Note: the PDK is modified. The flow below ran on ASAP7 with modified .lib files, in which the cells' delays, pin capacitances and power were randomly rescaled. The results are therefore not those of the original ASAP7. The other PDK files (.lef, .gds, wire RC) are unchanged.

`config.mk`:
```
export PLATFORM = asap7
export DESIGN_NAME = instr_queue_reg
export DESIGN_NICKNAME = d
export VERILOG_FILES = /design/src/rtl/iq_pkg.sv /design/src/rtl/iq_ptr.sv /design/src/rtl/instr_queue_reg.sv
export SDC_FILE = /design/constraint.sdc
export NUM_CORES = 1
export LEC_CHECK = 0
export ABC_CLOCK_PERIOD_IN_PS = 360
export BUFFER_PORTS_ARGS = -buffer_cell BUFx4_ASAP7_75t_R
export CORE_ASPECT_RATIO = 1.2
export CORE_UTILIZATION = 26
export CORNER = TC
export DETAILED_ROUTE_END_ITERATION = 8
export HOLD_SLACK_MARGIN = 15.0
export PLACE_DENSITY = 0.48
export SYNTH_ARGS = -nofsm -noshare
export SYNTH_HDL_FRONTEND = slang
export SYNTH_SLANG_ARGS = --single-unit
export TC_NLDM_LIB_FILES = /design/modified/asap7sc7p5t_AO_RVT_TT_nldm_211120.lib /design/modified/asap7sc7p5t_INVBUF_RVT_TT_nldm_220122.lib /design/modified/asap7sc7p5t_OA_RVT_TT_nldm_211120.lib /design/modified/asap7sc7p5t_SIMPLE_RVT_TT_nldm_211120.lib /design/modified/asap7sc7p5t_SEQ_RVT_TT_nldm_220123.lib
```
`constraint.sdc`:
```
# times in ps, capacitances in fF
create_clock -name clk -period 360 [get_ports clk]
set_input_delay 72 -clock clk [delete_from_list [all_inputs] [get_ports clk]]
set_output_delay 72 -clock clk [all_outputs]
set_load 3 [all_outputs]
```
`src/rtl/iq_pkg.sv`:
```
// Shared definitions for the instruction queue and decode: field widths, NOP opcode, width helpers.
// Optional parity support in the queue is enabled by defining IQ_PARITY_EN.
package iq_pkg;

    localparam int IQ_INSTR_W   = 32;
    localparam int IQ_OPCODE_W  = 4;
    localparam int IQ_OPERAND_W = IQ_INSTR_W - IQ_OPCODE_W;
    localparam int IQ_OPCODE_LSB = IQ_INSTR_W - IQ_OPCODE_W;

    localparam logic [IQ_OPCODE_W-1:0] OPCODE_NOP = '1;

    function automatic int iq_cnt_w(input int depth);
        return $clog2(depth + 1);
    endfunction

    function automatic int iq_ptr_w(input int depth);
        return (depth > 1) ? $clog2(depth) : 1;
    endfunction

endpackage

```
`src/rtl/iq_ptr.sv`:
```
// Modulo-DEPTH pointer with increment and synchronous clear; clear wins over increment.
// Latency: one cycle from i_inc/i_clr to o_ptr. No backpressure of its own.
module iq_ptr
    import iq_pkg::*;
#(
    parameter int DEPTH = 4
) (
    input  logic                        clk,
    input  logic                        rst_n,
    input  logic                        i_clr,
    input  logic                        i_inc,
    output logic [iq_ptr_w(DEPTH)-1:0]  o_ptr
);

    localparam int PTR_W = iq_ptr_w(DEPTH);
    localparam logic [PTR_W-1:0] LAST = PTR_W'(DEPTH - 1);

    logic [PTR_W-1:0] r_ptr;

    // Explicit wrap so non-power-of-two depths work.
    always_ff @(posedge clk or negedge rst_n) begin
        if (!rst_n) begin
            r_ptr <= '0;
        end else if (i_clr) begin
            r_ptr <= '0;
        end else if (i_inc) begin
            r_ptr <= (r_ptr == LAST) ? '0 : r_ptr + 1'b1;
        end
    end

    assign o_ptr = r_ptr;

endmodule

```
`src/rtl/instr_queue_reg.sv`:
```
// DEPTH-entry show-ahead instruction queue between fetch and decode; head split into opcode/operand.
// Latency 1 cycle push-to-head; in_ready drops at count==DEPTH; flush clears. IQ_PARITY_EN adds parity.
module instr_queue_reg
    import iq_pkg::*;
#(
    parameter int INSTR_W  = 32,
    parameter int OPCODE_W = 4,
    parameter int DEPTH    = 4
) (
    input  logic                          clk,
    input  logic                          rst_n,
    input  logic                          flush,
    input  logic                          in_valid,
    output logic                          in_ready,
    input  logic [INSTR_W-1:0]            in_data,
    output logic                          out_valid,
    input  logic                          out_ready,
    output logic [OPCODE_W-1:0]           out_opcode,
    output logic [INSTR_W-OPCODE_W-1:0]   out_operand,
    output logic [iq_cnt_w(DEPTH)-1:0]    count
`ifdef IQ_PARITY_EN
    ,
    input  logic                          in_parity,
    output logic                          out_par_err
`endif
);

    localparam int CNT_W     = iq_cnt_w(DEPTH);
    localparam int PTR_W     = iq_ptr_w(DEPTH);
    localparam int OPERAND_W = INSTR_W - OPCODE_W;

    logic [INSTR_W-1:0] r_mem [DEPTH];
    logic [CNT_W-1:0]   r_count;
    logic [PTR_W-1:0]   w_wr_ptr;
    logic [PTR_W-1:0]   w_rd_ptr;
    logic               w_push;
    logic               w_pop;
    logic [INSTR_W-1:0] w_head;

    assign in_ready  = (r_count < CNT_W'(DEPTH));
    assign out_valid = (r_count != '0);
    assign w_push    = in_valid & in_ready & ~flush;
    assign w_pop     = out_valid & out_ready & ~flush;
    assign count     = r_count;
    assign w_head    = r_mem[w_rd_ptr];

    iq_ptr #(.DEPTH(DEPTH)) u_wr_ptr (
        .clk   (clk),
        .rst_n (rst_n),
        .i_clr (flush),
        .i_inc (w_push),
        .o_ptr (w_wr_ptr)
    );

    iq_ptr #(.DEPTH(DEPTH)) u_rd_ptr (
        .clk   (clk),
        .rst_n (rst_n),
        .i_clr (flush),
        .i_inc (w_pop),
        .o_ptr (w_rd_ptr)
    );

    // Storage carries no reset; validity is tracked solely by r_count.
    always_ff @(posedge clk) begin
        if (w_push) begin
            r_mem[w_wr_ptr] <= in_data;
        end
    end

    always_ff @(posedge clk or negedge rst_n) begin
        if (!rst_n) begin
            r_count <= '0;
        end else if (flush) begin
            r_count <= '0;
        end else begin
            case ({w_push, w_pop})
                2'b10:   r_count <= r_count + 1'b1;
                2'b01:   r_count <= r_count - 1'b1;
                default: r_count <= r_count;
            endcase
        end
    end

    // Empty queue presents a NOP rather than whatever sits in storage.
    always_comb begin
        out_opcode  = '1;
        out_operand = '0;
        if (out_valid) begin
            out_opcode  = w_head[INSTR_W-1 -: OPCODE_W];
            out_operand = w_head[OPERAND_W-1:0];
        end
    end

`ifdef IQ_PARITY_EN
    logic r_par [DEPTH];

    always_ff @(posedge clk) begin
        if (w_push) begin
            r_par[w_wr_ptr] <= in_parity;
        end
    end

    assign out_par_err = out_valid & (^{w_head, r_par[w_rd_ptr]});
`endif

endmodule

```
`asap7_excerpts/config.mk`:
```
# Some lines of asap7/config.mk
# The design's config.mk overrides what is set with ?=.
export DONT_USE_CELLS          = *x1p*_ASAP7* *xp*_ASAP7*
export DONT_USE_CELLS          += SDF* ICG*
export MIN_ROUTING_LAYER       ?= M2
export MIN_CLK_ROUTING_LAYER   ?= M4
export MAX_ROUTING_LAYER       ?= M7
```
`asap7_excerpts/tech.lef`:
```
# Some lines of asap7/lef/asap7_tech_1x_201209.lef
LAYER M1
  TYPE ROUTING ;
  DIRECTION VERTICAL ;
  PITCH 0.036 ;
  WIDTH 0.018 ;
END M1
LAYER M2
  TYPE ROUTING ;
  DIRECTION HORIZONTAL ;
  WIDTH 0.018 ;
  PITCH 0.045 0.036 ;
END M2
LAYER M3
  TYPE ROUTING ;
  DIRECTION VERTICAL ;
  PITCH 0.036 ;
  WIDTH 0.018 ;
END M3
LAYER M4
  TYPE ROUTING ;
  DIRECTION HORIZONTAL ;
  PITCH 0.048 ;
  WIDTH 0.024 ;
END M4
LAYER M5
  TYPE ROUTING ;
  DIRECTION VERTICAL ;
  PITCH 0.048 ;
  WIDTH 0.024 ;
END M5
LAYER M6
  TYPE ROUTING ;
  DIRECTION HORIZONTAL ;
  PITCH 0.064 ;
  WIDTH 0.032 ;
END M6
LAYER M7
  TYPE ROUTING ;
  DIRECTION VERTICAL ;
  PITCH 0.064 ;
  WIDTH 0.032 ;
  TYPE ROUTING ;
  DIRECTION VERTICAL ;
END M7
# Some lines of asap7/lef/asap7sc7p5t_28_R_1x_220121a.lef
SITE asap7sc7p5t
  CLASS CORE ;
  SIZE 0.054 BY 0.270 ;
END asap7sc7p5t
```
`asap7_excerpts/setRC.tcl`:
```
# Some lines of asap7/setRC.tcl
# kohm/um and fF/um, for estimates until the routed wires are extracted.
set_layer_rc -layer M2 -resistance 4.62311E-02 -capacitance 1.84542E-01
set_layer_rc -layer M3 -resistance 3.63251E-02 -capacitance 1.53955E-01
set_layer_rc -layer M4 -resistance 2.03083E-02 -capacitance 1.89434E-01
set_layer_rc -layer M5 -resistance 1.93005E-02 -capacitance 1.71593E-01
set_layer_rc -layer M6 -resistance 1.18619E-02 -capacitance 1.76146E-01
set_layer_rc -layer M7 -resistance 1.25311E-02 -capacitance 1.47030E-01
set_wire_rc -signal -resistance 3.23151E-02 -capacitance 1.73323E-01
set_wire_rc -clock -resistance 5.13971E-02 -capacitance 1.44549E-01
```
`asap7_excerpts/modified/cells.lib`:
```
/* modified .lib (not the original values) */
/* Excerpt of the modified library that the flow read. It holds, for a selection of cell families,
   the type with the most total area after synthesis (run 1). Some cells of the worst setup path
   after layout (run 1) are included. Delay tables are given for some arcs of that path, cut to the
   rows and columns near its slews and loads. Of an arc's conditions, only those that set its delay
   on the path are kept. Further tables are examples, with their first few index points only. Units
   and nominal conditions, the same in each file, are given once. Everything else is left out. */
/* /design/modified/asap7sc7p5t_AO_RVT_TT_nldm_211120.lib (modified) */
library (asap7sc7p5t_AO_RVT_TT_nldm_211120) {
  delay_model : table_lookup;
  capacitive_load_unit (1,ff);
  leakage_power_unit : "1pW";
  time_unit : "1ps";
  voltage_unit : "1V";
  input_threshold_pct_fall : 50;
  input_threshold_pct_rise : 50;
  nom_voltage : 0.7;
  output_threshold_pct_fall : 50;
  output_threshold_pct_rise : 50;
  slew_lower_threshold_pct_fall : 10;
  slew_lower_threshold_pct_rise : 10;
  slew_upper_threshold_pct_fall : 90;
  slew_upper_threshold_pct_rise : 90;
  lu_table_template (delay_template_7x7_x1) {
    variable_1 : input_net_transition;
    variable_2 : total_output_net_capacitance;
  }
  power_lut_template (power_template_7x7_x1) {
    variable_1 : input_transition_time;
    variable_2 : total_output_net_capacitance;
  }
  cell (AO21x1_ASAP7_75t_R) {
    area : 0.08748;
    leakage_power () {
      value : 60.6665;
    }
    pin (Y) {
      direction : output;
      function : "(A1 * A2) + (B)";
      timing () {
        related_pin : "A1";
        timing_sense : positive_unate;
        timing_type : combinational;
        cell_rise (delay_template_7x7_x1) {
          index_1 ("5, 10");
          index_2 ("0.72, 1.44");
          values ( \
            "22.5502, 26.9762", \
            "24.0486, 28.4725" \
          );
        }
      }
      internal_power () {
        related_pin : "B";
        when : "(!A1 * !A2)";
        rise_power (power_template_7x7_x1) {
          index_1 ("5, 10");
          index_2 ("0.72, 1.44, 2.88");
          values ( \
            "0.177887, 0.185022, 0.190863", \
            "0.170565, 0.177297, 0.183353" \
          );
        }
      }
    }
    pin (A1) {
      direction : input;
      capacitance : 0.583826;
      rise_capacitance : 0.583826;
      fall_capacitance : 0.574853;
    }
    pin (A2) {
      direction : input;
      capacitance : 0.598521;
      rise_capacitance : 0.598521;
      fall_capacitance : 0.59809;
    }
    pin (B) {
      direction : input;
      capacitance : 0.599274;
      rise_capacitance : 0.592735;
      fall_capacitance : 0.599274;
    }
  }
}
/* /design/modified/asap7sc7p5t_INVBUF_RVT_TT_nldm_220122.lib (modified) */
library (asap7sc7p5t_INVBUF_RVT_TT_nldm_211120) {
  lu_table_template (delay_template_7x7_x1) {
    variable_1 : input_net_transition;
    variable_2 : total_output_net_capacitance;
  }
  cell (BUFx10_ASAP7_75t_R) {
    area : 0.20412;
    pin (Y) {
      direction : output;
      function : "A";
      timing () {
        related_pin : "A";
        timing_sense : positive_unate;
        timing_type : combinational;
        cell_fall (delay_template_7x7_x1) {
          index_1 ("40, 80");
          index_2 ("23.04, 46.08, 92.16, 184.32");
          values ( \
            "57.1789, 68.6713, 90.2379, 132.323", \
            "72.3802, 84.1125, 105.699, 147.772" \
          );
        }
      }
    }
    pin (A) {
      direction : input;
      capacitance : 0.989691;
      rise_capacitance : 0.989691;
      fall_capacitance : 0.989519;
    }
  }
  cell (BUFx2_ASAP7_75t_R) {
    area : 0.0729;
    leakage_power () {
      value : 77.7628;
    }
    pin (Y) {
      direction : output;
      function : "A";
    }
    pin (A) {
      direction : input;
      capacitance : 0.438109;
      rise_capacitance : 0.438109;
      fall_capacitance : 0.438069;
    }
  }
  cell (BUFx4_ASAP7_75t_R) {
    area : 0.10206;
    pin (Y) {
      direction : output;
      function : "A";
      timing () {
        related_pin : "A";
        timing_sense : positive_unate;
        timing_type : combinational;
        cell_rise (delay_template_7x7_x1) {
          index_1 ("5, 10, 20");
          index_2 ("2.88, 5.76");
          values ( \
            "32.3118, 37.5136", \
            "34.556, 39.9862", \
            "39.4089, 44.5881" \
          );
        }
      }
    }
    pin (A) {
      direction : input;
      capacitance : 0.441776;
      rise_capacitance : 0.441776;
      fall_capacitance : 0.441647;
    }
  }
  cell (INVx1_ASAP7_75t_R) {
    area : 0.04374;
    leakage_power () {
      value : 38.3691;
    }
    pin (Y) {
      direction : output;
      function : "!A";
      timing () {
        related_pin : "A";
        timing_sense : negative_unate;
        timing_type : combinational;
        cell_rise (delay_template_7x7_x1) {
          index_1 ("5, 10");
          index_2 ("0.72, 1.44, 2.88");
          values ( \
            "5.24943, 7.47935, 11.8374", \
            "6.61151, 8.82808, 13.1578" \
          );
        }
      }
    }
    pin (A) {
      direction : input;
      capacitance : 0.793508;
      rise_capacitance : 0.793508;
      fall_capacitance : 0.793148;
    }
  }
}
/* /design/modified/asap7sc7p5t_OA_RVT_TT_nldm_211120.lib (modified) */
library (asap7sc7p5t_OA_RVT_TT_nldm_211120) {
  lu_table_template (delay_template_7x7_x1) {
    variable_1 : input_net_transition;
    variable_2 : total_output_net_capacitance;
  }
  cell (OA211x2_ASAP7_75t_R) {
    area : 0.11664;
    leakage_power () {
      value : 88.7298;
    }
    pin (Y) {
      direction : output;
      function : "(A1 * B * C) + (A2 * B * C)";
      timing () {
        related_pin : "B";
        timing_sense : positive_unate;
        timing_type : combinational;
        when : "(A1 * !A2 * C)";
        cell_rise (delay_template_7x7_x1) {
          index_1 ("20, 40");
          index_2 ("1.44, 2.88");
          values ( \
            "22.608, 25.6716", \
            "26.1036, 29.1108" \
          );
        }
      }
    }
    pin (A1) {
      direction : input;
      capacitance : 0.541782;
      rise_capacitance : 0.536267;
      fall_capacitance : 0.541782;
    }
    pin (A2) {
      direction : input;
      capacitance : 0.573768;
      rise_capacitance : 0.573483;
      fall_capacitance : 0.573768;
    }
    pin (B) {
      direction : input;
      capacitance : 0.437131;
      rise_capacitance : 0.437131;
      fall_capacitance : 0.430179;
    }
    pin (C) {
      direction : input;
      capacitance : 0.448944;
      rise_capacitance : 0.448944;
      fall_capacitance : 0.4394;
    }
  }
  cell (OA21x2_ASAP7_75t_R) {
    area : 0.10206;
    pin (Y) {
      direction : output;
      function : "(A1 * B) + (A2 * B)";
      timing () {
        related_pin : "A1";
        timing_sense : positive_unate;
        timing_type : combinational;
        cell_rise (delay_template_7x7_x1) {
          index_1 ("5, 10");
          index_2 ("1.44, 2.88");
          values ( \
            "15.5658, 18.2874", \
            "16.6882, 19.4079" \
          );
        }
      }
    }
    pin (A1) {
      direction : input;
      capacitance : 0.615699;
      rise_capacitance : 0.607331;
      fall_capacitance : 0.615699;
    }
    pin (A2) {
      direction : input;
      capacitance : 0.649229;
      rise_capacitance : 0.648156;
      fall_capacitance : 0.649229;
    }
    pin (B) {
      direction : input;
      capacitance : 0.635646;
      rise_capacitance : 0.635646;
      fall_capacitance : 0.627273;
    }
  }
}
/* /design/modified/asap7sc7p5t_SIMPLE_RVT_TT_nldm_211120.lib (modified) */
library (asap7sc7p5t_SIMPLE_RVT_TT_nldm_211120) {
  lu_table_template (delay_template_7x7_x1) {
    variable_1 : input_net_transition;
    variable_2 : total_output_net_capacitance;
  }
  power_lut_template (power_template_7x7_x1) {
    variable_1 : input_transition_time;
    variable_2 : total_output_net_capacitance;
  }
  cell (AND5x2_ASAP7_75t_R) {
    area : 0.2916;
    leakage_power () {
      value : 63.079;
    }
    pin (Y) {
      direction : output;
      function : "(A * B * C * D * E)";
      timing () {
        related_pin : "A";
        timing_sense : positive_unate;
        timing_type : combinational;
        cell_rise (delay_template_7x7_x1) {
          index_1 ("5, 10");
          index_2 ("5.76, 11.52");
          values ( \
            "53.8718, 71.2033", \
            "55.2968, 72.6194" \
          );
        }
      }
    }
    pin (A) {
      direction : input;
      capacitance : 1.23679;
      rise_capacitance : 1.22953;
      fall_capacitance : 1.23679;
    }
    pin (B) {
      direction : input;
      capacitance : 1.17672;
      rise_capacitance : 1.17672;
      fall_capacitance : 1.13439;
    }
    pin (C) {
      direction : input;
      capacitance : 1.21249;
      rise_capacitance : 1.21249;
      fall_capacitance : 1.16934;
    }
    pin (D) {
      direction : input;
      capacitance : 1.17505;
      rise_capacitance : 1.17505;
      fall_capacitance : 1.12428;
    }
    pin (E) {
      direction : input;
      capacitance : 1.15932;
      rise_capacitance : 1.15932;
      fall_capacitance : 1.11054;
    }
  }
  cell (FAx1_ASAP7_75t_R) {
    area : 0.20412;
    leakage_power () {
      value : 163.386;
    }
    pin (CON) {
      direction : output;
      function : "(!A * !B) + (!A * !CI) + (!B * !CI)";
      timing () {
        related_pin : "A";
        timing_sense : negative_unate;
        timing_type : combinational;
        cell_rise (delay_template_7x7_x1) {
          index_1 ("5, 10");
          index_2 ("0.72, 1.44, 2.88");
          values ( \
            "14.7663, 19.0979, 27.7138", \
            "15.9963, 20.3692, 28.9745" \
          );
        }
      }
    }
    pin (SN) {
      direction : output;
      function : "(A * B * !CI) + (A * !B * CI) + (!A * B * CI) + (!A * !B * !CI)";
    }
    pin (A) {
      direction : input;
      capacitance : 1.90004;
      rise_capacitance : 1.89622;
      fall_capacitance : 1.90004;
    }
    pin (B) {
      direction : input;
      capacitance : 2.07658;
      rise_capacitance : 2.07569;
      fall_capacitance : 2.07658;
    }
    pin (CI) {
      direction : input;
      capacitance : 1.55424;
      rise_capacitance : 1.55199;
      fall_capacitance : 1.55424;
    }
  }
  cell (NAND2x1_ASAP7_75t_R) {
    area : 0.08748;
    leakage_power () {
      value : 68.4266;
    }
    pin (Y) {
      direction : output;
      function : "(!A) + (!B)";
      timing () {
        related_pin : "A";
        timing_sense : negative_unate;
        timing_type : combinational;
        cell_rise (delay_template_7x7_x1) {
          index_1 ("40, 80, 160");
          index_2 ("0.72, 1.44, 2.88");
          values ( \
            "17.2785, 20.5094, 26.0376", \
            "23.6449, 28.2265, 35.6012", \
            "32.7509, 39.0038, 49.0608" \
          );
        }
      }
    }
    pin (A) {
      direction : input;
      capacitance : 1.02979;
      rise_capacitance : 1.02979;
      fall_capacitance : 0.99213;
    }
    pin (B) {
      direction : input;
      capacitance : 1.02994;
      rise_capacitance : 1.0284;
      fall_capacitance : 1.02994;
    }
  }
  cell (NOR2x1_ASAP7_75t_R) {
    area : 0.08748;
    leakage_power () {
      value : 33.6457;
    }
    pin (Y) {
      direction : output;
      function : "(!A * !B)";
      timing () {
        related_pin : "A";
        timing_sense : negative_unate;
        timing_type : combinational;
        cell_rise (delay_template_7x7_x1) {
          index_1 ("5, 10, 20");
          index_2 ("0.72, 1.44, 2.88");
          values ( \
            "10.7305, 13.9744, 20.3647", \
            "12.469, 15.7384, 22.162", \
            "15.2291, 18.8672, 25.3252" \
          );
        }
      }
      internal_power () {
        related_pin : "B";
        rise_power (power_template_7x7_x1) {
          index_1 ("5, 10");
          index_2 ("0.72, 1.44");
          values ( \
            "0.230362, 0.234877", \
            "0.223058, 0.230005" \
          );
        }
      }
    }
    pin (A) {
      direction : input;
      capacitance : 0.871183;
      rise_capacitance : 0.838456;
      fall_capacitance : 0.871183;
    }
    pin (B) {
      direction : input;
      capacitance : 0.884947;
      rise_capacitance : 0.884947;
      fall_capacitance : 0.882798;
    }
  }
  cell (OR3x1_ASAP7_75t_R) {
    area : 0.08748;
    leakage_power () {
      value : 46.4297;
    }
    pin (Y) {
      direction : output;
      function : "(A) + (B) + (C)";
      timing () {
        related_pin : "A";
        timing_sense : positive_unate;
        timing_type : combinational;
        cell_rise (delay_template_7x7_x1) {
          index_1 ("5, 10, 20");
          index_2 ("0.72, 1.44");
          values ( \
            "15.1674, 18.6561", \
            "17.0777, 20.5598", \
            "20.3552, 23.8457" \
          );
        }
      }
    }
    pin (A) {
      direction : input;
      capacitance : 0.490952;
      rise_capacitance : 0.490952;
      fall_capacitance : 0.489212;
    }
    pin (B) {
      direction : input;
      capacitance : 0.459041;
      rise_capacitance : 0.449647;
      fall_capacitance : 0.459041;
    }
    pin (C) {
      direction : input;
      capacitance : 0.459279;
      rise_capacitance : 0.449008;
      fall_capacitance : 0.459279;
    }
  }
  cell (TIEHIx1_ASAP7_75t_R) {
    area : 0.04374;
    leakage_power () {
      value : 0.341965;
    }
    pin (H) {
      direction : output;
      function : "1";
    }
  }
  cell (XNOR2x2_ASAP7_75t_R) {
    area : 0.16038;
    leakage_power () {
      value : 104.076;
    }
    pin (Y) {
      direction : output;
      function : "(A * B) + (!A * !B)";
      timing () {
        related_pin : "A";
        timing_sense : positive_unate;
        timing_type : combinational;
        when : "B";
        cell_rise (delay_template_7x7_x1) {
          index_1 ("5, 10, 20");
          index_2 ("1.44, 2.88");
          values ( \
            "28.8239, 33.6883", \
            "30.3436, 35.2075", \
            "33.3028, 38.1505" \
          );
        }
      }
    }
    pin (A) {
      direction : input;
      capacitance : 1.06992;
      rise_capacitance : 1.06523;
      fall_capacitance : 1.06992;
    }
    pin (B) {
      direction : input;
      capacitance : 1.03438;
      rise_capacitance : 1.03438;
      fall_capacitance : 0.919347;
    }
  }
}
/* /design/modified/asap7sc7p5t_SEQ_RVT_TT_nldm_220123.lib (modified) */
library (asap7sc7p5t_SEQ_RVT_TT_nldm_220123) {
  lu_table_template (delay_template_7x7) {
    variable_1 : input_net_transition;
    variable_2 : total_output_net_capacitance;
  }
  power_lut_template (passive_power_template_7x1) {
    variable_1 : input_transition_time;
  }
  cell (DFFASRHQNx1_ASAP7_75t_R) {
    area : 0.37908;
    pin (QN) {
      direction : output;
      function : "IQN";
      timing () {
        related_pin : "CLK";
        timing_sense : non_unate;
        timing_type : rising_edge;
        cell_fall (delay_template_7x7) {
          index_1 ("20, 40");
          index_2 ("2.88, 5.76");
          values ( \
            "90.3828, 107.172", \
            "97.4674, 114.262" \
          );
        }
      }
    }
    pin (CLK) {
      direction : input;
      capacitance : 0.592511;
      rise_capacitance : 0.592511;
      fall_capacitance : 0.590203;
    }
    pin (D) {
      direction : input;
      capacitance : 0.718949;
      rise_capacitance : 0.718949;
      fall_capacitance : 0.715206;
    }
    pin (RESETN) {
      direction : input;
      capacitance : 0.946931;
      rise_capacitance : 0.946931;
      fall_capacitance : 0.943775;
    }
    pin (SETN) {
      direction : input;
      capacitance : 1.3817;
      rise_capacitance : 1.37887;
      fall_capacitance : 1.3817;
    }
    ff (IQN,IQNN) {
      clear : "!SETN";
      clocked_on : "CLK";
      next_state : "!D";
      preset : "!RESETN";
    }
  }
  cell (DFFHQNx1_ASAP7_75t_R) {
    area : 0.2916;
    leakage_power () {
      value : 151.626;
    }
    pin (QN) {
      direction : output;
      function : "IQN";
    }
    pin (CLK) {
      direction : input;
      capacitance : 0.607662;
      rise_capacitance : 0.607318;
      fall_capacitance : 0.607662;
      internal_power () {
        when : "(!D * !QN)";
        fall_power (passive_power_template_7x1) {
          index_1 ("5, 10");
          values ( \
            "0.941093, 0.935464" \
          );
        }
      }
    }
    pin (D) {
      direction : input;
      capacitance : 0.715292;
      rise_capacitance : 0.715292;
      fall_capacitance : 0.711304;
    }
    ff (IQN,IQNN) {
      clocked_on : "CLK";
      next_state : "!D";
    }
  }
}
```
(results with the modified .lib)
## Cells and area after synthesis (run 1), for the excerpt's cell types

Instances and area:

| library cell | count | area of all instances (sq um) |
|---|---|---|
| DFFHQNx1 | 128 | 37.325 |
| AO21x1 | 128 | 11.197 |
| NOR2x1 | 128 | 11.197 |
| OA211x2 | 64 | 7.465 |
| NAND2x1 | 68 | 5.949 |
| INVx1 | 76 | 3.324 |
| OA21x2 | 30 | 3.062 |
| DFFASRHQNx1 | 7 | 2.654 |
| BUFx2 | 28 | 2.041 |
| AND5x2 | 4 | 1.166 |
| OR3x1 | 9 | 0.787 |
| FAx1 | 1 | 0.204 |
| XNOR2x2 | 1 | 0.160 |
| TIEHIx1 | 1 | 0.044 |
| other types (14) | 44 | 5.030 |
| total | 717 | 91.606 |

## Worst setup path after layout (run 1), arc by arc

With extracted wires. A load is pins plus wire; the timer also models wire resistance, so a delay can differ from the table's value at that load.

- Kind: register -> output
- Launch clock arrival: 112.2 ps

Arcs:

| library cell | timing arc | edges | wire delay to the input (ps) | input slew (ps) | fanout | output load (fF) | arc delay (ps) |
|---|---|---|---|---|---|---|---|
| DFFASRHQNx1 | CLK to QN | rise to fall | 0.0 | 20.8 | 3 | 2.99 | 91.2 |
| BUFx10 | A to Y | fall to fall | 0.2 | 48.9 | 51 | 47.49 | 61.9 |
| NAND2x1 | A to Y | fall to rise | 22.2 | 92.4 | 1 | 0.50 | 23.6 |
| OA211x2 | B to Y | rise to rise | 0.0 | 23.0 | 1 | 0.71 | 21.6 |
| OA21x2 | A1 to Y | rise to rise | 0.1 | 9.9 | 1 | 1.17 | 16.1 |
| BUFx4 | A to Y | rise to rise | 0.2 | 8.3 | 1 | 3.18 | 34.2 |

- Arrival: 383.8 ps
- Data required time: 288.0 ps
- Setup slack: -95.8 ps

(results with the modified .lib)
==> results by group, run 1 <==
Run status
  – Status: complete, but fails checks
  – Failing checks: negative setup slack

STA
  – Worst-margin pin slew: 104 ps
  – RSZ-0062 raised after global routing: yes
  – Max-slew violations: 0
  – Fin Setup TNS: -2696 ps
  – Final period util: 127%
  – Final setup vio count: 33
  – Layout Skew: 6.49 ps
  – Slew HR: 67.6%
  – Final hold violation count: 0
  – Fin worst setup slack: -95.8 ps
  – WHS: 27.6 ps
  – Min Tclk post-route: 456 ps
  – F_max: roughly 2.2 GHz

Drt
  – DRT Pass-1 Iters: 3
  – Avg WL per Cell: roughly 1.9 um
  – DRC viols: 0
  – DRT Wirelength: 1900 um
  – Total number of vias: slightly above 6000
  – Post-DRT Antenna Nets: 0
  – DR iter-0 viols: 101
  – Vias per cell: roughly 6.0

Global routing
  – Grt ovf: 0
  – Gr usage total: 5.58%
  – Vias in the first global route: 5806
  – First-pass GRT wire length: roughly 3000 um
  – Largest net degree at the start of global routing: 52

Placement
  – Pre-CTS setup slack: 19.8 ps
  – Post-Place Cells: slightly above 900
  – Port Buffer Count: between 70 and 80
  – Total placed instance area: about 100 um^2
  – Final Wtd Congestion: between 0.5 and 0.6
  – DP Wirelength: 1210 um

Setup path
  – Crit path kind: flip-flop to output pin
  – Crit path capture type: output pin
  – Critical Path RT: 288 ps
  – Worst setup SP type: flip-flop
  – Max stage delay on crit path: 91 ps
  – Worst R2R Start: count[2]
  – Worst flop-to-flop path endpoint: count[2]
  – Worst path slowest cell: DFFASRHQNx1
  – Reg2Reg Setup Slack: 6 ps
  – CP top delay family: buffers and inverters
  – Peak fanout along the critical path: 51
  – Cell chain of the critical path: BUFx10, NAND2x1, OA211x2, OA21x2, BUFx4
  – Worst Path Buf+Inv: 2
  – Worst EP arrival: around 380 ps
  – Cell count of the worst reg-to-reg path: 8

Synth
  – YS warnings: 1
  – Netlist cell types: 28
  – Post-Synthesis Cell Area: 91.6 um^2
  – Avg Cell Area, Syn: between 0.1 and 0.15 um^2
  – Cells after Synth: about 720
  – Seq/Total Area, Yosys: 43.6%
  – Largest cells by area after synthesis: DFFHQNx1, AO21x1, NOR2x1
  – Asr flop ratio synth: 5.19%
  – Post-synth top flop: DFFHQNx1
  – Synth Register Bits: 135
  – Synth area leader: DFFHQNx1
  – Top cell type's share of synthesized area: approximately 41%
  – Synth cell count leaders: AO21x1, DFFHQNx1, NOR2x1, INVx1, NAND2x1

Clocking
  – Clock sinks: 135
  – Clock Latency Late Sink: 112 ps
  – Num CTS Buffers: 17
  – Root Buffer: BUFx4
  – Clk buf depth: 2
  – CTS tree: built
  – Clock slew at reported path FFs: 21 ps
  – CTS H-tree depth: 4

Min path
  – WHS Path Cells: 3
  – Hold Path Sink: r_mem[2][10]
  – Hold path start: in_data[10]
  – Tightest Hold Check Type: input port to flip-flop

Floorplan
  – Std cell rows: 75
  – Die height: roughly 23 um
  – Die width: 19.1 um
  – Core footprint: roughly 350 um^2
  – Initial Util: between 20% and 30%
  – Num ports: 74
  – Die area: roughly 430 um^2

Power and ir drop
  – Max VDD drop: 5160 uV
  – Power after layout: approximately 3.3 mW
  – Sw Share: between 20% and 30%
  – Sw power: 736 uW
  – Comb pwr share: 34.3%
  – Power share of the sequential group: 43.8%
  – Internal Power: 2.57 mW
  – Pwr dens: 28400 nW/um^2
  – P_leak: 62.7 nW
  – Part of the power in the clock network: 21.9%

Finish
  – Ratio of cells with drive above 1 in the final layout: 35.3%
  – Fin nets: 885
  – Cell Count, Final, Fillers Out: 1010
  – Final core utilization: 33.7%
  – Fin area: about 120 um^2
  – P&R area growth vs syn: 27.1%
  – Antenna Cells: 0

Job
  – Max cap viols: 0
## layout make-up
class	count	area (um^2)
tie	7	0.306
timing repair buffer	158	18.0
multi-input combinational	451	43.6
clock buffer	32	6.63
inverter	77	3.51
sequential	135	40.0
fill	1628	229
tap	150	4.37
## flip-flops by register name, indices dropped and copies added, names as in the netlist
signal,count
r_mem,128
count,3
u_rd_ptr.o_ptr,2
u_wr_ptr.o_ptr,2
## power by group through the flow
stage / Combinational, mW / Sequential (mW) / Clock (mW)
after CTS: 1.14 / 1.45 / 0.733
final: 1.13 / 1.45 / 0.724
after detailed placement: 1.00 / 1.48 / 0
after global placement: 1.00 / 1.48 / 0
after global routing: 1.19 / 1.46 / 0.748
after floorplan: 0.822 / 1.47 / 0
## timing repair
action	in CTS	in global routing
endpoints found under the hold margin	141	2
resized for setup	85	12
setup buffers	17	1
gates cloned	4	2
pin swaps	3	7
endpoints found under the setup margin	37	69
hold buffers	37	2
## worst max-delay path by stage
stage                     end         startpoint  slack (ps)  depth (start not counted)
2_1_floorplan        count[2]           count[2]         -12                          8
3_3_place_gp    out_opcode[1]  u_rd_ptr.o_ptr[0]          20                          6
3_5_place_dp    out_opcode[1]  u_rd_ptr.o_ptr[0]          20                          6
4_1_cts         out_opcode[2]  u_rd_ptr.o_ptr[0]         -97                          6
5_1_grt        out_operand[9]  u_rd_ptr.o_ptr[0]        -115                          5
6_report       out_operand[2]  u_rd_ptr.o_ptr[0]         -96                          5
## worst register-to-register path, delay by kind of cell, from the launching register on
| kind | cells | stage delay, ps |
|---|---|---|
| adder cells (fa/ha/maj) | 1 | 28 |
| AO/OA/AOI/OAI | 1 | 35 |
| buffers and inverters | 2 | 38 |
| flip-flops | 1 | 86 |
| AND/OR/NAND/NOR | 4 | 147 |
## metal layers
metal,track usage (%),routed length [um],vias to the layer above
M1,-,-,2608
M3,10.6,883,168
M2,12.9,856,3234
M5,2.04,64,0
M6,0,0,0
M4,1.89,94,54
M7,0,0,-
## cell families (layout without fill, tap and decap cells)
logic type / count (synthesis) / count (layout) / share of synthesized area (%)
compound gates: 229 / 229 / 24.8
xor+xnor: 2 / 2 / 0.350
fa+ha+maj: 1 / 1 / 0.223
buf+inv: 130 / 267 / 9.14
flops: 135 / 135 / 43.6
other cells: 1 / 7 / 0.0477
simple gates: 219 / 219 / 21.8
## cells in the final DEF, fill, tap and decap left out, types with 2 or more instances in the layout
cell           n
AND3x1         4
OA211x2       64
BUFx16f        4
NAND2x2        4
BUFx3         18
AO21x1       128
DFFHQNx1     128
BUFx6f        39
AOI21x1        2
BUFx2         39
BUFx12f        9
AND5x2         4
BUFx10        19
BUFx4f         4
DFFASRHQNx1    7
TIEHIx1        7
OA21x2        30
BUFx4         49
INVx4          2
OAI21x1        3
INVx2          2
NAND2x1       64
BUFx8          9
NOR2x1       128
OR3x1          9
INVx1         72
AND2x2         3
Note: power is estimated with default switching activity, not from simulation.
==> inputs of run 2 (changes only) <==
Settings changed: CTS_BUF_LIST from default to BUFx8_ASAP7_75t_R, RECOVER_POWER from default to 100.
(results with the modified .lib)
==> run 2 against run 1 <==
  * Critical path depth unchanged
  * Sequential power about the same
  * The flow still finishes with violations (negative setup slack)
  * Power shrank 6.7%
==> results by group, run 2 (same netlist as run 1, synthesis figures left out) <==
Floorplan
  – Initial Util: 26.5% (unchanged)
  – Std cell rows: 75 (unchanged)
  – Die height: 22.6 um (unchanged)
  – Num ports: 74 (unchanged)
  – Die area: 432 um^2 (unchanged)
  – Core footprint: 346 um^2 (unchanged)
  – Die width: 19.1 um (unchanged)

Setup path
  – Crit path kind: flip-flop to output pin
  – Crit path capture type: output pin
  – Worst EP arrival: 359 ps (-24 ps)
  – Crit. Startpoint: u_rd_ptr.o_ptr[0]
  – Worst R2R Start: count[2]
  – Peak fanout along the critical path: 51 (unchanged)
  – Critical Path RT: 288 ps (about the same)
  – Worst setup SP type: flip-flop

Clocking
  – Clock sinks: 135 (unchanged)
  – Num CTS Buffers: 17 (unchanged)
  – Clock slew at reported path FFs: 23 ps (about the same)
  – CTS tree: built
  – Clock Latency Late Sink: 87 ps (-25 ps)
  – Clk buf depth: 2 (unchanged)
  – Root Buffer: BUFx8
  – CTS H-tree depth: 4 (unchanged)

Power and ir drop
  – Max VDD drop: 4580 uV (-11%)
  – P_leak: 57.5 nW (-8.2%)
  – Pwr dens: 28000 nW/um^2 (-1.4%)
  – Power after layout: 3.09 mW (-6.7%)

Drt
  – DR WL M4: 120 um (+28%)
  – WL M2: 825 um (-3.6%)
  – Top Metal Used: M5
  – DR iter-0 viols: 130 (+29%)
  – Vias per cell: 6.10 (+1.6%)
  – DRT Pass-1 Iters: 3 (unchanged)
  – Total number of vias: 5922 (-2.3%)
  – Post-DRT Antenna Nets: 0 (unchanged)
  – Avg WL per Cell: 1.93 um (+2.9%)
  – M3 Wirelength: 875 um (-0.91%)
  – DRT Wirelength: 1880 um (-1.1%)
  – DRC viols: 0 (unchanged)

Placement
  – DP Wirelength: 1210 um (unchanged)
  – Final Wtd Congestion: 0.514 (unchanged)
  – Pre-CTS setup slack: 19.8 ps (unchanged)
  – Port Buffer Count: 73 (unchanged)

STA
  – Slew HR: 67.2% (-0.42 points)
  – F_max: 2.32 GHz (+5.7%)
  – Worst-margin pin slew: 105 ps (+1.33 ps)
  – Layout Skew: 5.39 ps (-1.10 ps)
  – Final hold violation count: 0 (unchanged)
  – Max-slew violations: 0 (unchanged)
  – Fin worst setup slack: -71.3 ps (+24.5 ps)
  – Final setup vio count: 89 (+170%)
  – Final period util: 120% (-6.8 points)
  – Min Tclk post-route: 431 ps (-24.5 ps)
  – RSZ-0062 raised after global routing: yes

Finish
  – Fin nets: 846 (-4.4%)
  – Ratio of cells with drive above 1 in the final layout: 31.3% (-4.0 points)
  – Multi-input logic area: 42.8 um^2 (-1.7%)
  – Antenna Cells: 0 (unchanged)
  – Most flops, register: r_mem
  – Register area: 40.0 um^2 (unchanged)
  – Flip-flop count of the largest register after layout: 128 (unchanged)
  – FILL cells: 1639 (+0.68%)
  – P&R area growth vs syn: 20.3%
  – Commonest cells after routing, fill and taps aside: NOR2x1, AO21x1, DFFHQNx1

Min path
  – Hold path start: in_data[26]
  – Tightest Hold Check Type: input port to flip-flop

Job
  – Max cap viols: 0 (unchanged)

Global routing
  – Vias in the first global route: 5613 (-3.3%)
  – Largest net degree at the start of global routing: 52 (unchanged)
  – Grt ovf: 0 (unchanged)
  – First-pass GRT wire length: 2920 um (-2.7%)
  – Gr usage total: 5.47% (-0.12 points)

Run status
  – Status: complete, but fails checks
  – Failing checks: negative setup slack
-- run 2: power by group --
part	internal, mW	switching [mW]	total [mW]	leakage [nW]
sequential	1.30	0.149	1.45	20.0
combinational	0.718	0.387	1.11	33.8
clock	0.348	0.186	0.534	3.79
-- run 2: worst paths after layout --
check                                     to  slack (ps)  cells past startpoint
max                           out_operand[9]         -71                      5
min                             r_mem[1][26]          24                      4
max reg2reg                     r_mem[1][12]         -18                      6
min reg2reg                     r_mem[1][26]          70                      2
max in group asynchronous  u_rd_ptr.o_ptr[0]         305                      3
min in group asynchronous  u_wr_ptr.o_ptr[0]          31                      3
-- run 2: timing repair --
item	4_1_cts	5_1_grt
endpoints found under the setup margin	33	35
hold buffers	3	0
gates cloned	4	2
hold endpoints to repair	8	0
resized for setup	63	9
setup buffers	7	4
pin swaps	3	7
-- run 2: final cells by class --
class                           count  share of cell area, %
Timing Repair Buffer              119                   13.1
Clock buffer                       26                   4.13
Tap cell                          150                   3.97
Sequential cell                   135                   36.3
Inverter                           77                   3.11
Multi-Input combinational cell    451                   38.8
Tie cell                            7                  0.278
Clock inverter                      6                  0.331
-- run 2: critical path, stage by stage, from the launching register on --
cell	delay, ps
DFFASRHQNx1	92
BUFx10	62
NAND2x1	24
OA211x2	22
OA21x2	15
BUFx4	34
-- run 2: metrics by stage --
stage | cell area [um^2] | TNS, ps | hold WS [ps] | utilization, % | cells
3_5_place_dp | 102 | 0 | 69.9 | 29.5 | 919
6_report | 110 | -2357 | 23.9 | 31.9 | 971
2_1_floorplan | 92.2 | -88.7 | 45.5 | - | 723
3_3_place_gp | 102 | 0 | 70.6 | 29.5 | 919
5_1_grt | 110 | -4303 | 17.0 | 31.9 | 971
4_1_cts | 110 | -1971 | 18.9 | 31.9 | 965
-- run 2: per-layer routing --
metal | GRT usage (%) | vias up
M6 | 0 | 0
M2 | 12.2 | 3161
M7 | 0 | -
M3 | 10.4 | 180
M4 | 2.28 | 51
M1 | - | 2530
M5 | 1.93 | 0
==> inputs of run 3 (changes only) <==
Settings changed: RECOVER_POWER 100 to 50.
(results with the modified .lib)
==> run 3 against run 2 <==
  * The flow still finishes with violations (negative setup slack)
  * Largest cell class unchanged
  * Critical path depth stayed put
  * Via count stayed put
  * Hold slack stayed put
  * Sequential cell count stayed put
  * First-iteration DRC count stayed put
  * Critical path type unchanged
  * Utilization hardly changed
==> results by group, run 3 (same netlist as run 1, synthesis figures left out) <==
Power and ir drop
  – Pwr dens: 28000 nW/um^2 (about the same)
  – Max VDD drop: 4580 uV (about the same)
  – P_leak: 57.6 nW (about the same)
  – Power after layout: 3.09 mW (about the same)

Job
  – Max cap viols: 0 (unchanged)

Floorplan
  – Core footprint: 346 um^2 (unchanged)
  – Die area: 432 um^2 (unchanged)
  – Die width: 19.1 um (unchanged)
  – Initial Util: 26.5% (unchanged)
  – Die height: 22.6 um (unchanged)
  – Num ports: 74 (unchanged)
  – Std cell rows: 75 (unchanged)

Finish
  – Antenna Cells: 0 (unchanged)
  – Flip-flop count of the largest register after layout: 128 (unchanged)
  – Ratio of cells with drive above 1 in the final layout: 31.3% (unchanged)
  – FILL cells: 1640 (+0.061%)
  – Commonest cells after routing, fill and taps aside: NOR2x1, AO21x1, DFFHQNx1
  – Fin nets: 846 (unchanged)
  – Fin area: 110 um^2 (about the same)
  – Most flops, register: r_mem
  – P&R area growth vs syn: 20.3% (about the same)
  – Final core utilization: 31.9% (about the same)

Min path
  – Tightest Hold Check Type: input port to flip-flop

Clocking
  – Clock sinks: 135 (unchanged)
  – CTS tree: built
  – CTS H-tree depth: 4 (unchanged)
  – Clock slew at reported path FFs: 23 ps (about the same)
  – Num CTS Buffers: 17 (unchanged)
  – Root Buffer: BUFx8
  – Clock Latency Late Sink: 87 ps (about the same)
  – Clk buf depth: 2 (unchanged)

STA
  – RSZ-0062 raised after global routing: yes
  – F_max: 2.32 GHz (unchanged)
  – Min Tclk post-route: 431 ps (unchanged)
  – Final setup vio count: 89 (unchanged)
  – Layout Skew: 5.39 ps (unchanged)
  – Fin Setup TNS: -2357 ps (+0.0100 ps)
  – Fin worst setup slack: -71.3 ps (unchanged)
  – Slew HR: 67.2% (unchanged)
  – Worst-margin pin slew: 105 ps (unchanged)
  – Max-slew violations: 0 (unchanged)
  – Final hold violation count: 0 (unchanged)
  – Final period util: 120% (unchanged)

Setup path
  – Worst path slowest cell: DFFASRHQNx1
  – Crit path capture type: output pin
  – Cell chain of the critical path: BUFx10, NAND2x1, OA211x2, OA21x2, BUFx4
  – Peak fanout along the critical path: 51 (unchanged)
  – Max stage delay on crit path: 92 ps (about the same)
  – Worst setup SP type: flip-flop
  – Worst EP arrival: 359 ps (about the same)
  – Critical Path RT: 288 ps (about the same)
  – Crit path kind: flip-flop to output pin

Drt
  – Post-DRT Antenna Nets: 0 (unchanged)
  – DRT Pass-1 Iters: 3 (unchanged)
  – Vias per cell: 6.10 (unchanged)
  – Total number of vias: 5922 (unchanged)
  – M3 Wirelength: 875 um (unchanged)
  – DR iter-0 viols: 130 (unchanged)
  – Avg WL per Cell: 1.93 um (unchanged)
  – WL M2: 825 um (unchanged)
  – DRC viols: 0 (unchanged)
  – DRT Wirelength: 1880 um (unchanged)
  – DR WL M4: 120 um (unchanged)

Global routing
  – Vias in the first global route: 5613 (unchanged)
  – Gr usage total: 5.47% (unchanged)
  – Grt ovf: 0 (unchanged)
  – First-pass GRT wire length: 2920 um (unchanged)
  – Largest net degree at the start of global routing: 52 (unchanged)

Placement
  – Pre-CTS setup slack: 19.8 ps (unchanged)
  – Total placed instance area: 102 um^2 (unchanged)
  – DP Wirelength: 1210 um (unchanged)
  – Final Wtd Congestion: 0.514 (unchanged)
  – Port Buffer Count: 73 (unchanged)

Run status
  – Failing checks: negative setup slack
  – Status: complete, but fails checks
-- run 3: what timing repair did --
item / CTS / global route
endpoints found under the hold margin: 8 / 0
setup endpoints to repair: 33 / 35
cloned: 4 / 2
hold buffers: 3 / 0
setup buffers: 7 / 4
pin swaps: 3 / 7
resized for setup: 63 / 9
-- run 3: power by group --
| part | internal [mW] | leakage [nW] | switching (mW) | total, mW |
|---|---|---|---|---|
| sequential | 1.30 | 20.0 | 0.149 | 1.45 |
| clock | 0.348 | 3.79 | 0.186 | 0.534 |
| combinational | 0.718 | 33.8 | 0.387 | 1.11 |
| total | 2.37 | 57.6 | 0.722 | 3.09 |
-- run 3: metal layers --
metal / track usage, % / part of all wire [%] / vias to the layer above
M7: 0 / 0 / -
M6: 0 / 0 / 0
M5: 1.93 / 2.9 / 0
M4: 2.28 / 6.4 / 51
M3: 10.4 / 47 / 180
M2: 12.2 / 44 / 3161
M1: - / - / 2530
-- run 3: area by class of cell --
type                            instances  area, um^2  area share [%]
Clock buffer                           26        4.55            4.13
Multi-Input combinational cell        451        42.8            38.8
Tie cell                                7       0.306           0.278
Tap cell                              150        4.37            3.97
Inverter                               77        3.43            3.11
Clock inverter                          6       0.365           0.331
Timing Repair Buffer                  119        14.4            13.1
Sequential cell                       135        40.0            36.3
-- run 3: worst max-delay path: cells and delay by family (launching register included) --
kind,cells,cell delay [ps]
DFF,1,92
and+or+nand+nor,1,24
AOI/OAI and AO/OA,2,37
buffers and inverters,2,96
-- run 3: final timing paths --
check | from | end | slack (ps) | depth (start not counted)
min | in_data[26] | r_mem[1][26] | 24 | 4
max reg2reg | count[2] | r_mem[1][12] | -18 | 6
max in group asynchronous | rst_n | u_rd_ptr.o_ptr[0] | 305 | 3
max | u_rd_ptr.o_ptr[0] | out_operand[9] | -71 | 5
min reg2reg | r_mem[1][26] | r_mem[1][26] | 70 | 2
min in group asynchronous | rst_n | u_wr_ptr.o_ptr[0] | 31 | 3
-- run 3: per-stage QoR --
stage | instances | hold slack, ps
after floorplan | 723 | 45.5
after global placement | 919 | 70.6
after detailed placement | 919 | 69.9
after CTS | 965 | 18.9
after global routing | 971 | 17.0
final | 971 | 23.9
